===== config.mk =====
export PLATFORM = ihp-sg13g2
export DESIGN_NAME = mem_arbiter
export DESIGN_NICKNAME = d
export VERILOG_FILES = /design/src/rtl/mem_arbiter_pkg.sv /design/src/rtl/mem_arbiter_rd_pipe.sv /design/src/rtl/mem_arbiter.sv
export SDC_FILE = /design/constraint.sdc
export NUM_CORES = 1
export LEC_CHECK = 0
export ABC_AREA = 1
export BUFFER_PORTS_ARGS = -buffer_cell sg13g2_buf_2
export CAP_MARGIN = 20
export CORE_UTILIZATION = 45
export DETAILED_ROUTE_END_ITERATION = 7
export GPL_TIMING_DRIVEN = 1
export PLACE_DENSITY = 0.86
export SLEW_MARGIN = 10
export SYNTH_ARGS = -nofsm -noshare
export SYNTH_HDL_FRONTEND = slang
export SYNTH_SLANG_ARGS = --single-unit

===== constraint.sdc =====
create_clock -name clk -period 0.8 [get_ports clk]
set_input_delay 0.04 -clock clk [delete_from_list [all_inputs] [get_ports clk]]
set_output_delay 0.04 -clock clk [all_outputs]
set_load 0.02 [all_outputs]

===== src/rtl/mem_arbiter_pkg.sv =====
// Shared definitions for the single-port RAM arbiter: default RAM geometry,
// core address width and the read-return tag carried down the pipeline.
package mem_arbiter_pkg;

    // Default RAM geometry: 32K words of 16 bits.
    localparam int ADDR_W_DEF  = 15;
    localparam int DATA_W_DEF  = 16;

    // The core presents a wider word address; upper bits alias onto the RAM.
    localparam int CORE_ADDR_W = 24;

    // Identifies which requester (if any) owns the read data in flight.
    typedef enum logic [1:0] {
        TAG_NONE = 2'd0,
        TAG_CORE = 2'd1,
        TAG_VGA  = 2'd2
    } rd_tag_t;

    // Tag to launch for a granted access: VGA is always a read, core only
    // when not writing. Writes return nothing, so they carry TAG_NONE.
    function automatic rd_tag_t issue_tag(input logic grant_core,
                                          input logic grant_vga,
                                          input logic core_we);
        rd_tag_t tag;
        tag = TAG_NONE;
        if (grant_vga) begin
            tag = TAG_VGA;
        end else if (grant_core && !core_we) begin
            tag = TAG_CORE;
        end
        return tag;
    endfunction

endpackage


===== src/rtl/mem_arbiter_rd_pipe.sv =====
// Read-return pipeline for mem_arbiter. A tag enters alongside the registered
// RAM command (stage 1), advances to line up with ram_rdata (stage 2), and the
// data is then latched into the owning requester's result register with a
// one-cycle rvalid pulse. Result registers hold between reads.
module mem_arbiter_rd_pipe
    import mem_arbiter_pkg::*;
#(
    parameter int DATA_W = DATA_W_DEF
)(
    input  logic              clk,
    input  logic              rst_n,
    input  rd_tag_t           tag_in,
    input  logic [DATA_W-1:0] ram_rdata,
    output logic              core_rvalid,
    output logic [DATA_W-1:0] core_rdata,
    output logic              vga_rvalid,
    output logic [DATA_W-1:0] vga_rdata
);

    rd_tag_t tag_s1;
    rd_tag_t tag_s2;

    // Advance the tag: stage 1 matches the RAM command, stage 2 matches rdata.
    always_ff @(posedge clk or negedge rst_n) begin
        if (!rst_n) begin
            tag_s1 <= TAG_NONE;
            tag_s2 <= TAG_NONE;
        end else begin
            tag_s1 <= tag_in;
            tag_s2 <= tag_s1;
        end
    end

    // Capture core read data and pulse core_rvalid for one cycle.
    always_ff @(posedge clk or negedge rst_n) begin
        if (!rst_n) begin
            core_rvalid <= 1'b0;
            core_rdata  <= '0;
        end else begin
            core_rvalid <= (tag_s2 == TAG_CORE);
            if (tag_s2 == TAG_CORE) begin
                core_rdata <= ram_rdata;
            end
        end
    end

    // Capture VGA read data and pulse vga_rvalid for one cycle.
    always_ff @(posedge clk or negedge rst_n) begin
        if (!rst_n) begin
            vga_rvalid <= 1'b0;
            vga_rdata  <= '0;
        end else begin
            vga_rvalid <= (tag_s2 == TAG_VGA);
            if (tag_s2 == TAG_VGA) begin
                vga_rdata <= ram_rdata;
            end
        end
    end

endmodule


===== src/rtl/mem_arbiter.sv =====
// Single-port RAM arbiter between the CPU core and the VGA scan-out fetcher.
// VGA has fixed priority. Defining MEM_ARBITER_STARVE_GUARD_EN adds a
// starvation guard that forces a core grant after STARVE_LIMIT consecutive
// VGA grants while the core is waiting. The granted command is registered
// onto ram_*; read data comes back through mem_arbiter_rd_pipe.
module mem_arbiter
    import mem_arbiter_pkg::*;
#(
    parameter int STARVE_LIMIT = 4,
    parameter int ADDR_W       = ADDR_W_DEF,
    parameter int DATA_W       = DATA_W_DEF
)(
    input  logic                   clk,
    input  logic                   rst_n,
    input  logic                   core_req,
    input  logic                   core_we,
    input  logic [CORE_ADDR_W-1:0] core_addr,
    input  logic [DATA_W-1:0]      core_wdata,
    output logic                   core_ack,
    output logic                   core_rvalid,
    output logic [DATA_W-1:0]      core_rdata,
    input  logic                   vga_req,
    input  logic [ADDR_W-1:0]      vga_addr,
    output logic                   vga_ack,
    output logic                   vga_rvalid,
    output logic [DATA_W-1:0]      vga_rdata,
    output logic                   ram_en,
    output logic                   ram_we,
    output logic [ADDR_W-1:0]      ram_addr,
    output logic [DATA_W-1:0]      ram_wdata,
    input  logic [DATA_W-1:0]      ram_rdata
);

    logic    grant_core;
    logic    grant_vga;
    logic    force_core;
    rd_tag_t tag_issue;

    // Upper core address bits alias onto the RAM and are deliberately dropped.
    logic unused_addr_hi;
    assign unused_addr_hi = ^core_addr[CORE_ADDR_W-1:ADDR_W];

`ifdef MEM_ARBITER_STARVE_GUARD_EN
    localparam int CNT_W = (STARVE_LIMIT < 1) ? 1 : $clog2(STARVE_LIMIT + 1);

    logic [CNT_W-1:0] starve_cnt;

    // Once the core has watched STARVE_LIMIT VGA grants go by, it wins next.
    assign force_core = core_req && (starve_cnt == CNT_W'(STARVE_LIMIT));

    // Count VGA grants taken while the core waits; any core grant or idle core clears.
    always_ff @(posedge clk or negedge rst_n) begin
        if (!rst_n) begin
            starve_cnt <= '0;
        end else if (!core_req || grant_core) begin
            starve_cnt <= '0;
        end else if (grant_vga) begin
            starve_cnt <= starve_cnt + 1'b1;
        end
    end
`else
    // Strict VGA priority: the core is never forced ahead.
    assign force_core = 1'b0;
`endif

    // Grant decision for this cycle: VGA first unless the guard overrides.
    always_comb begin
        grant_vga  = vga_req && !force_core;
        grant_core = core_req && !grant_vga;
        tag_issue  = issue_tag(grant_core, grant_vga, core_we);
    end

    assign core_ack = grant_core;
    assign vga_ack  = grant_vga;

    // Register the granted command onto the RAM port; address/data hold when idle.
    always_ff @(posedge clk or negedge rst_n) begin
        if (!rst_n) begin
            ram_en    <= 1'b0;
            ram_we    <= 1'b0;
            ram_addr  <= '0;
            ram_wdata <= '0;
        end else if (grant_vga) begin
            ram_en    <= 1'b1;
            ram_we    <= 1'b0;
            ram_addr  <= vga_addr;
        end else if (grant_core) begin
            ram_en    <= 1'b1;
            ram_we    <= core_we;
            ram_addr  <= core_addr[ADDR_W-1:0];
            ram_wdata <= core_wdata;
        end else begin
            ram_en    <= 1'b0;
            ram_we    <= 1'b0;
        end
    end

    mem_arbiter_rd_pipe #(
        .DATA_W (DATA_W)
    ) u_rd_pipe (
        .clk         (clk),
        .rst_n       (rst_n),
        .tag_in      (tag_issue),
        .ram_rdata   (ram_rdata),
        .core_rvalid (core_rvalid),
        .core_rdata  (core_rdata),
        .vga_rvalid  (vga_rvalid),
        .vga_rdata   (vga_rdata)
    );

endmodule


==> impl_metrics.yaml, run 1 <==
worst_setup_path:
  worst_setup_path_end_kind: "register"
  startpoint_type: "input pin"
  path_class: "in2reg"
  rrSetupSlack_ns: 0.08
  worst-path-max-fanout: 7
  arrival_ns: 0.95
  worstPathRequired_ns: 1.01
  reg2reg_depth: 5
synthesis:
  netlist_instances: 288
  yosysUniqueCellTypes: 14
  synth.area.top_cells: "dfrbpq_1 65%, nand2_1 9.6%, o21ai_1 8.2%, nand3_1 5.1%, inv_1 3.9%"
  synth_top_area_share_pct: 65.5
  syn_nets: 364
  synth_top_area_cell: "dfrbpq_1"
  ys_seq_area_share_pct: 65.5
  avgSynthCellArea_um2: 18.4
  yosys_warnings: 1
  synth_area_mm2: 0.00531
  synth_seq_cells: 71
clock_tree:
  clk_pin_slew_ns: 0.03
  cts_tree: "built"
  cts.sinks: 71
  clockBufferDepth: 2
  cts_setup_buffers: 0
  cts_buffers: 17
  htree_levels: 4
  clockRootBuffer: "buf_4"
  insertion_delay_ns: 0.33
power:
  finalPower_w: 0.00932
  powerDensity_mw_per_mm2: 1130
  ir_worst_vdd_uv: 14700
  cellLeakagePower_nw: 279
finish:
  final_cell_mix: "144 x buf_2, 71 x dfrbpq_1, 68 x nand2_1, 66 x dlygate4sd3_1, 48 x o21ai_1"
  drive_above_1_share_pct: 34.7
  final_common_cell: "buf_2"
  syn2layout_area_growth_pct: 55.6
  finalCoreUtilization_pct: 72.3
  fin_nets: 608
  n_antenna_cell: 0
sta:
  drv_fanout: 1
  max_slew_margin_pct: 91.9
  finalSetupViolations: 0
  hold_viol: 0
  clock_skew_ns: 0.00274
  tightest_slew_ns: 0.203
  rsz0062_at_grt: "false"
  fmaxAchievable_mhz: 1350
  finalWorstSetupSlack_ns: 0.0595
  finalSetupTns_ns: 0
  fin_crit_sh_pct: 92.6
  slew_viol_final: 0
  min_period_ns: 0.740
routing:
  drc: 0
  wl_per_cell_um: 25.8
  vias_per_cell: 5.25
  postRouteAntennaNets: 0
  drt_iter0_drc: 206
  dr.pass1.iters: 4
  vias: 2832
  routed_wl_um: 13900
die:
  coreArea_mm2: 0.0114
  die_w_um: 144
  dieArea_mm2: 0.0206
  fp-row-count: 28
  tapCellCount: 0
  num_io_pins: 145
  start_util_pct: 46.5
  die_h_um: 144
hold_path:
  hold_depth: 4
  hold_path.class: "in2reg"
outcome:
  status: "finished with violations"
  violations: "max-fanout violations"
grt:
  grtUsagemetal3_pct: 13.1
  overflow: 0
  grt_util_metal4_pct: 0.927
  grt_start_max_net_pins: 17
  grt_pass1_vias: 2916
  antenna_found_initial: 0
  grt_pass1_wl_um: 21000
  grt.total_usage_pct: 9.45
  grt.metal2_usage_pct: 25.3
  busiest_layer: "Metal2"
placement:
  hpwlAfterDp_um: 9320
  post-place-ws_ns: 0.0378
  portBuffers: 135
  gp_congestion: 0.563
job:
  cap_violations: 0
## power breakdown
part / internal, W / switching (W)
sequential: 0.00528 / 0.000156
combinational: 0.000666 / 0.000722
clock: 0.00154 / 0.000954
## kinds of logic (layout without fill, tap and decap cells)
kind of cell / count (synthesis) / in the layout / share of synthesized area, %
AO/OA/AOI/OAI: 48 / 48 / 8.20
AND/OR/NAND/NOR: 114 / 114 / 17.5
flip-flops: 71 / 71 / 65.5
buffers and inverters: 55 / 306 / 8.88
## area by class of cell
class	count	area, um2
fill	495	3160
sequential	71	3480
multi-input combinational	162	1370
timing repair buffer	241	2750
clock buffer	17	392
clock inverter	9	49.0
inverter	39	225
## stage by stage
stage	area (um2)	hold WS, ns	std cells
detailed placement	6710	0.166	447
finish	8270	0.0209	539
global placement	6710	0.165	447
floorplan	5310	0.0722	288
global route	8270	0.0217	539
CTS	8230	0.0107	539
## state kept, by name, summed over array words and instances, names as in the netlist
name and cells:
ram_we 1, u_rd_pipe.vga_rdata 16, u_rd_pipe.core_rdata 16, u_rd_pipe.core_rvalid 1, u_rd_pipe.vga_rvalid 1, u_rd_pipe.tag_s2 2
ram_addr 15, ram_wdata 16, u_rd_pipe.tag_s1 2, ram_en 1
## worst max-delay path, stage by stage
cell	delay, ns
buf_2	0.08
dlygate4sd3_1	0.46
nor2_2	0.09
buf_1	0.16
nand2_1	0.08
nand3_1	0.04
## synth_stat cells
| library cell | count |
|---|---|
| inv_1 | 38 |
| buf_1 | 4 |
| o21ai_1 | 48 |
| nor2_1 | 1 |
| buf_16 | 1 |
| nor2b_1 | 1 |
| inv_8 | 1 |
| nor2_2 | 1 |
| buf_8 | 5 |
| dfrbpq_1 | 71 |
| buf_2 | 6 |
| nand3_1 | 30 |
| nand2_1 | 70 |
| nand2_2 | 11 |
## routing by layer
metal	part of all wire (%)	vias up	wire [um]
Metal2	55	1282	7690
Metal1	-	1474	-
Metal5	0	-	0
Metal3	40	76	5530
Metal4	4.8	0	669
## final timing paths
kind / startpoint / endpoint
worst min-delay path: vga_req / ram_addr[7]
worst max register to register: u_rd_pipe.tag_s2[0] / u_rd_pipe.vga_rdata[2]
max in group asynchronous: rst_n / ram_wdata[5]
worst min register to register: u_rd_pipe.tag_s1[0] / u_rd_pipe.tag_s2[0]
min in group asynchronous: rst_n / ram_addr[9]
worst max-delay path: core_req / ram_addr[6]
## timing repair
item | in CTS | in global routing
hold endpoints to repair | 66 | 0
hold buffers | 66 | 0
resized for setup | 0 | 10
endpoints found under the setup margin | 0 | 27
Note: power is estimated with default switching activity, not from simulation.
==> run 2, diff against run 1 <==
- clock period: 0.8 -> 0.85 ns (I/O delays scaled with it)
==> run 2 against run 1 <==
The run still ends with max-fanout violations unresolved; cell area decreased by 1.4%; non-clock buffer count decreased by 4; largest cell class unchanged; routed wire length decreased by 2.0%.
==> impl_metrics.yaml, run 2 (synthesized netlist as in run 1, its figures left out) <==
die:
  die_w_um: 144
  fp-row-count: 28
  die_h_um: 144
  tapCellCount: 0
  dieArea_mm2: 0.0206
  num_io_pins: 145
  coreArea_mm2: 0.0114
  start_util_pct: 46.5
finish:
  fin_nets: 604
  drive_above_1_share_pct: 34.0
  fillers: 500
  n_antenna_cell: 0
  seq_area_mm2: 0.00348
  syn2layout_area_growth_pct: 53.4
  fin_cells: 535
  reg_top3: "ram_wdata (16), u_rd_pipe.core_rdata (16), u_rd_pipe.vga_rdata (16)"
  fin_area_mm2: 0.00815
  final_cell_mix: "142 x buf_2, 71 x dfrbpq_1, 69 x nand2_1, 63 x dlygate4sd3_1, 48 x o21ai_1"
  multi_input_area_mm2: 0.00137
  final_common_cell: "buf_2"
worst_setup_path:
  worst_setup_path_end_kind: "register"
  worstPathRequired_ns: 1.06
  crit_path_frequent_cell: "buf_2"
  reg2reg_depth: 3
  arrival_ns: 1.03
  slowest_delay_ns: 0.37
  critPathCapture: "ram_addr[8]"
  rrSetupSlack_ns: 0.04
  worst-path-max-fanout: 8
  crit_start: "vga_req"
  cp_slowest_cell: "dlygate4sd3_1"
  path_cells: "buf_2, buf_2, nor2_2, buf_1, nand2_1, nand3_1, dlygate4sd3_1"
  r2r-start: "ram_addr[1]"
  worstReg2RegEnd: "ram_addr[1]"
  startpoint_type: "input pin"
  path_class: "in2reg"
outcome:
  status: "finished with violations"
  violations: "max-fanout violations"
power:
  internal_power_w: 0.00704
  comb_power_share_pct: 14.9
  finalPower_w: 0.00878
  power_frac_seq_pct: 58.3
  p_clk_share_pct: 26.8
  powerDensity_mw_per_mm2: 1080
  cellLeakagePower_nw: 282
  p_sw_share_pct: 19.8
  p_switching_w: 0.00174
  ir_worst_vdd_uv: 13100
clock_tree:
  cts_buffers: 17
  cts_tree: "built"
  clockBufferDepth: 2
  clk_pin_slew_ns: 0.03
  htree_levels: 4
  insertion_delay_ns: 0.33
  cts.sinks: 71
  clockRootBuffer: "buf_4"
sta:
  max_slew_margin_pct: 90.4
  clock_skew_ns: 0.00348
  fin_crit_sh_pct: 96.6
  finalSetupViolations: 0
  hold_viol: 0
  min_period_ns: 0.821
  tightest_slew_ns: 0.241
  drv_fanout: 1
  fmaxAchievable_mhz: 1220
  slew_viol_final: 0
placement:
  placed_cells: 445
  hpwlAfterDp_um: 9230
  portBuffers: 135
  gp_congestion: 0.563
  postPlaceCellArea_mm2: 0.00666
grt:
  grt_pass1_vias: 2911
  antenna_found_initial: 0
  grt_pass1_wl_um: 20400
  grt_start_max_net_pins: 17
  grt.total_usage_pct: 9.11
  overflow: 0
routing:
  vias_per_cell: 5.25
  routed_wl_um: 13600
  wl_per_cell_um: 25.4
  postRouteAntennaNets: 0
  dr.pass1.iters: 4
  drc: 0
  vias: 2807
  drt_iter0_drc: 218
job:
  cap_violations: 0
hold_path:
  hold_path.class: "in2reg"
run 2: worst min path at each step:
| stage | endpoint | from | slack (ns) | cells past startpoint |
|---|---|---|---|---|
| CTS | ram_wdata[2] | vga_req | 0.004 | 5 |
| finish | ram_wdata[1] | vga_req | 0.03 | 5 |
| global placement | u_rd_pipe.tag_s1[0] | core_we | 0.17 | 2 |
| detailed placement | u_rd_pipe.tag_s1[0] | core_we | 0.17 | 2 |
| floorplan | u_rd_pipe.tag_s1[1] | vga_req | 0.07 | 0 |
| global route | ram_wdata[1] | vga_req | 0.02 | 5 |
run 2: power by group through the flow:
stage	Sequential (W)	Clock, W	Combinational (W)
after floorplan	0.00536	0	0.000295
after global placement	0.00514	0	0.00105
after detailed placement	0.00515	0	0.00108
after CTS	0.00511	0.00240	0.00130
after global routing	0.00515	0.00254	0.00141
final	0.00512	0.00235	0.00131
run 2: worst max-delay path, delay by kind of cell:
kind	cells	cell delay (ns)
and+or+nand+nor	3	0.23
buffers and inverters	4	0.76
run 2: cell type report:
| class | count | share of cell area (%) |
|---|---|---|
| Clock inverter | 9 | 0.601 |
| Timing Repair Buffer | 237 | 32.4 |
| Inverter | 39 | 2.76 |
| Clock buffer | 17 | 4.81 |
| Sequential cell | 71 | 42.7 |
| Multi-Input combinational cell | 162 | 16.8 |
run 2: routing by layer:
layer / up-vias / wire length [um] / GRT usage, %
Metal5: - / 0 / 0
Metal4: 0 / 402 / 0
Metal3: 79 / 5410 / 13.0
Metal2: 1277 / 7790 / 24.8
Metal1: 1451 / - / -
run 2: timing repair:
action,4_1_cts,5_1_grt
hold buffers,64,3
endpoints found under the hold margin,69,3
gates resized for setup,0,4
setup buffers,0,0
endpoints found under the setup margin,0,14
run 2: metrics by stage:
step	worst slack (ns)	hold WS (ns)	utilization [%]	setup TNS, ns
final	0.0286	0.0272	71.3	0
after global routing	-0.00247	0.0205	71.3	-0.00419
after CTS	0.0315	0.00415	71.3	0
after detailed placement	0.0535	0.171	58.3	0
after global placement	0.0820	0.167	58.3	0
after floorplan	0.223	0.0747	-	0
==> run 3, diff against run 2 <==
- GPL_TIMING_DRIVEN: 1 -> 0
==> run 3 against run 2 <==
Register-to-register slack better by 0.02 ns; sequential power hardly changed; global-route usage is 1.0 points higher; clock power hardly changed; setup slack better by 0.025 ns; non-clock buffer count is 10 higher; sequential share of layout area is 1.1 points lower; fmax is 3.1% higher; critical path type unchanged; the flow still finishes with violations (max-fanout violations); cell area is 2.7% higher; routed wire length is 12% higher; clock-buffer cell count stayed put.
==> impl_metrics.yaml, run 3 (synthesized netlist as in run 1, its figures left out) <==
grt:
  overflow: 0
  grt_pass1_vias: 3027
  grt.total_usage_pct: 10.1
  grt_pass1_wl_um: 22300
  grt_start_max_net_pins: 17
  antenna_found_initial: 0
finish:
  syn2layout_area_growth_pct: 57.6
  fin_nets: 614
  fin_cells: 545
  n_antenna_cell: 0
  final_common_cell: "buf_2"
  drive_above_1_share_pct: 33.9
  multi_input_area_mm2: 0.00137
  finalCoreUtilization_pct: 73.2
  final_cell_mix: "139 x buf_2, 71 x dfrbpq_1, 68 x nand2_1, 68 x dlygate4sd3_1, 48 x o21ai_1"
  reg_top3: "ram_wdata (16), u_rd_pipe.core_rdata (16), u_rd_pipe.vga_rdata (16)"
  fillers: 477
  seq_area_mm2: 0.00348
sta:
  fin_crit_sh_pct: 93.7
  slew_viol_final: 0
  finalSetupViolations: 0
  rsz0062_at_grt: "true"
  drv_fanout: 1
  max_slew_margin_pct: 89.9
  finalSetupTns_ns: 0
  hold_viol: 0
  clock_skew_ns: 0.00353
  min_period_ns: 0.797
  fmaxAchievable_mhz: 1250
  tightest_slew_ns: 0.254
worst_setup_path:
  reg2reg_depth: 3
  worstReg2RegEnd: "ram_addr[7]"
  cpLargestDelayFamily: "buffers and inverters"
  slowest_delay_ns: 0.40
  r2r-start: "ram_addr[7]"
  cp_slowest_cell: "dlygate4sd3_1"
  rrSetupSlack_ns: 0.06
  worst-path-max-fanout: 1
  startpoint_type: "input pin"
  path_cells: "dlygate4sd3_1, buf_2, nand3_1, dlygate4sd3_1, nand3_1"
  critPathBufInv: 3
  worst_setup_path_end_kind: "register"
  worstPathRequired_ns: 1.06
  path_class: "in2reg"
  arrival_ns: 1.01
routing:
  vias_per_cell: 5.45
  dr.pass1.iters: 4
  wl_metal3_um: 5830
  vias: 2968
  wl_metal4_um: 899
  wl_per_cell_um: 27.8
  routed_wl_um: 15200
  drc: 0
  drt_iter0_drc: 266
  wl_metal2_um: 8440
  postRouteAntennaNets: 0
die:
  tapCellCount: 0
  num_io_pins: 145
  die_h_um: 144
  start_util_pct: 46.5
  dieArea_mm2: 0.0206
  die_w_um: 144
  fp-row-count: 28
  coreArea_mm2: 0.0114
power:
  p_clk_share_pct: 26.8
  ir_worst_vdd_uv: 14200
  cellLeakagePower_nw: 276
  p_switching_w: 0.00177
  comb_power_share_pct: 15.3
  power_frac_seq_pct: 58.0
  internal_power_w: 0.00706
  powerDensity_mw_per_mm2: 1060
  p_sw_share_pct: 20.0
clock_tree:
  htree_levels: 4
  cts_tree: "built"
  insertion_delay_ns: 0.33
  clockBufferDepth: 2
  cts.sinks: 71
  clk_pin_slew_ns: 0.03
  clockRootBuffer: "buf_4"
  cts_buffers: 17
outcome:
  violations: "max-fanout violations"
  status: "finished with violations"
placement:
  hpwlAfterDp_um: 9950
  placed_cells: 446
  portBuffers: 134
  gp_congestion: 0.561
hold_path:
  min-delay-start: "core_req"
  min_to: "ram_addr[0]"
  hold_path.class: "in2reg"
  hold_depth: 4
job:
  cap_violations: 0
## run 3: metal layers
| metal | vias to the layer above | part of all wire [%] | global-route usage, % |
|---|---|---|---|
| Metal5 | - | 0.0066 | 0 |
| Metal2 | 1365 | 56 | 27.5 |
| Metal3 | 125 | 38 | 13.7 |
| Metal1 | 1476 | - | - |
| Metal4 | 2 | 5.9 | 1.09 |
## run 3: worst max-delay path by stage
stage | start | end | depth (start not counted)
after global routing | u_rd_pipe.tag_s2[0] | u_rd_pipe.vga_rdata[13] | 5
after detailed placement | rst_n | ram_addr[11] | 4
final | core_addr[2] | ram_addr[2] | 5
after CTS | u_rd_pipe.tag_s2[0] | u_rd_pipe.vga_rdata[12] | 6
after floorplan | u_rd_pipe.tag_s2[1] | u_rd_pipe.core_rdata[10] | 4
after global placement | rst_n | ram_wdata[4] | 1
## run 3: through the flow
stage / hold slack [ns] / power (W) / worst slack, ns / cell area [um2]
after floorplan: 0.0747 / 0.00565 / 0.223 / 5310
after global placement: 0.168 / 0.00618 / -0.290 / 6530
after detailed placement: 0.170 / 0.00625 / -0.157 / 6700
after CTS: 0.0157 / 0.00881 / 0.00166 / 8280
after global routing: 0.0145 / 0.00913 / -0.0160 / 8370
final: 0.0295 / 0.00884 / 0.0532 / 8370
## run 3: layout make-up
class	instances	share of cell area, %
Clock buffer	17	4.68
Inverter	39	2.69
Multi-Input combinational cell	162	16.4
Buffer	16	3.29
Clock inverter	9	0.585
Sequential cell	71	41.5
Timing Repair Buffer	231	30.8
## run 3: worst min-delay path, cell delays in order
cell and delay, ns:
buf_8 0.07, buf_1 0.09, nand3_1 0.05, nand3_1 0.07
## run 3: what timing repair did
| item | CTS | global route |
|---|---|---|
| resized for setup | 6 | 11 |
| hold buffers | 68 | 1 |
| setup endpoints to repair | 31 | 32 |
| setup buffers | 1 | 4 |
| pin swaps | 0 | 1 |
| hold endpoints to repair | 66 | 1 |
| gates cloned | 0 | 0 |
## run 3: power groups by stage
stage / combinational [W] / sequential, W / clock [W]
floorplan: 0.000295 / 0.00536 / 0
global placement: 0.00105 / 0.00513 / 0
detailed placement: 0.00111 / 0.00514 / 0
CTS: 0.00131 / 0.00511 / 0.00239
global route: 0.00145 / 0.00515 / 0.00254
finish: 0.00135 / 0.00512 / 0.00237
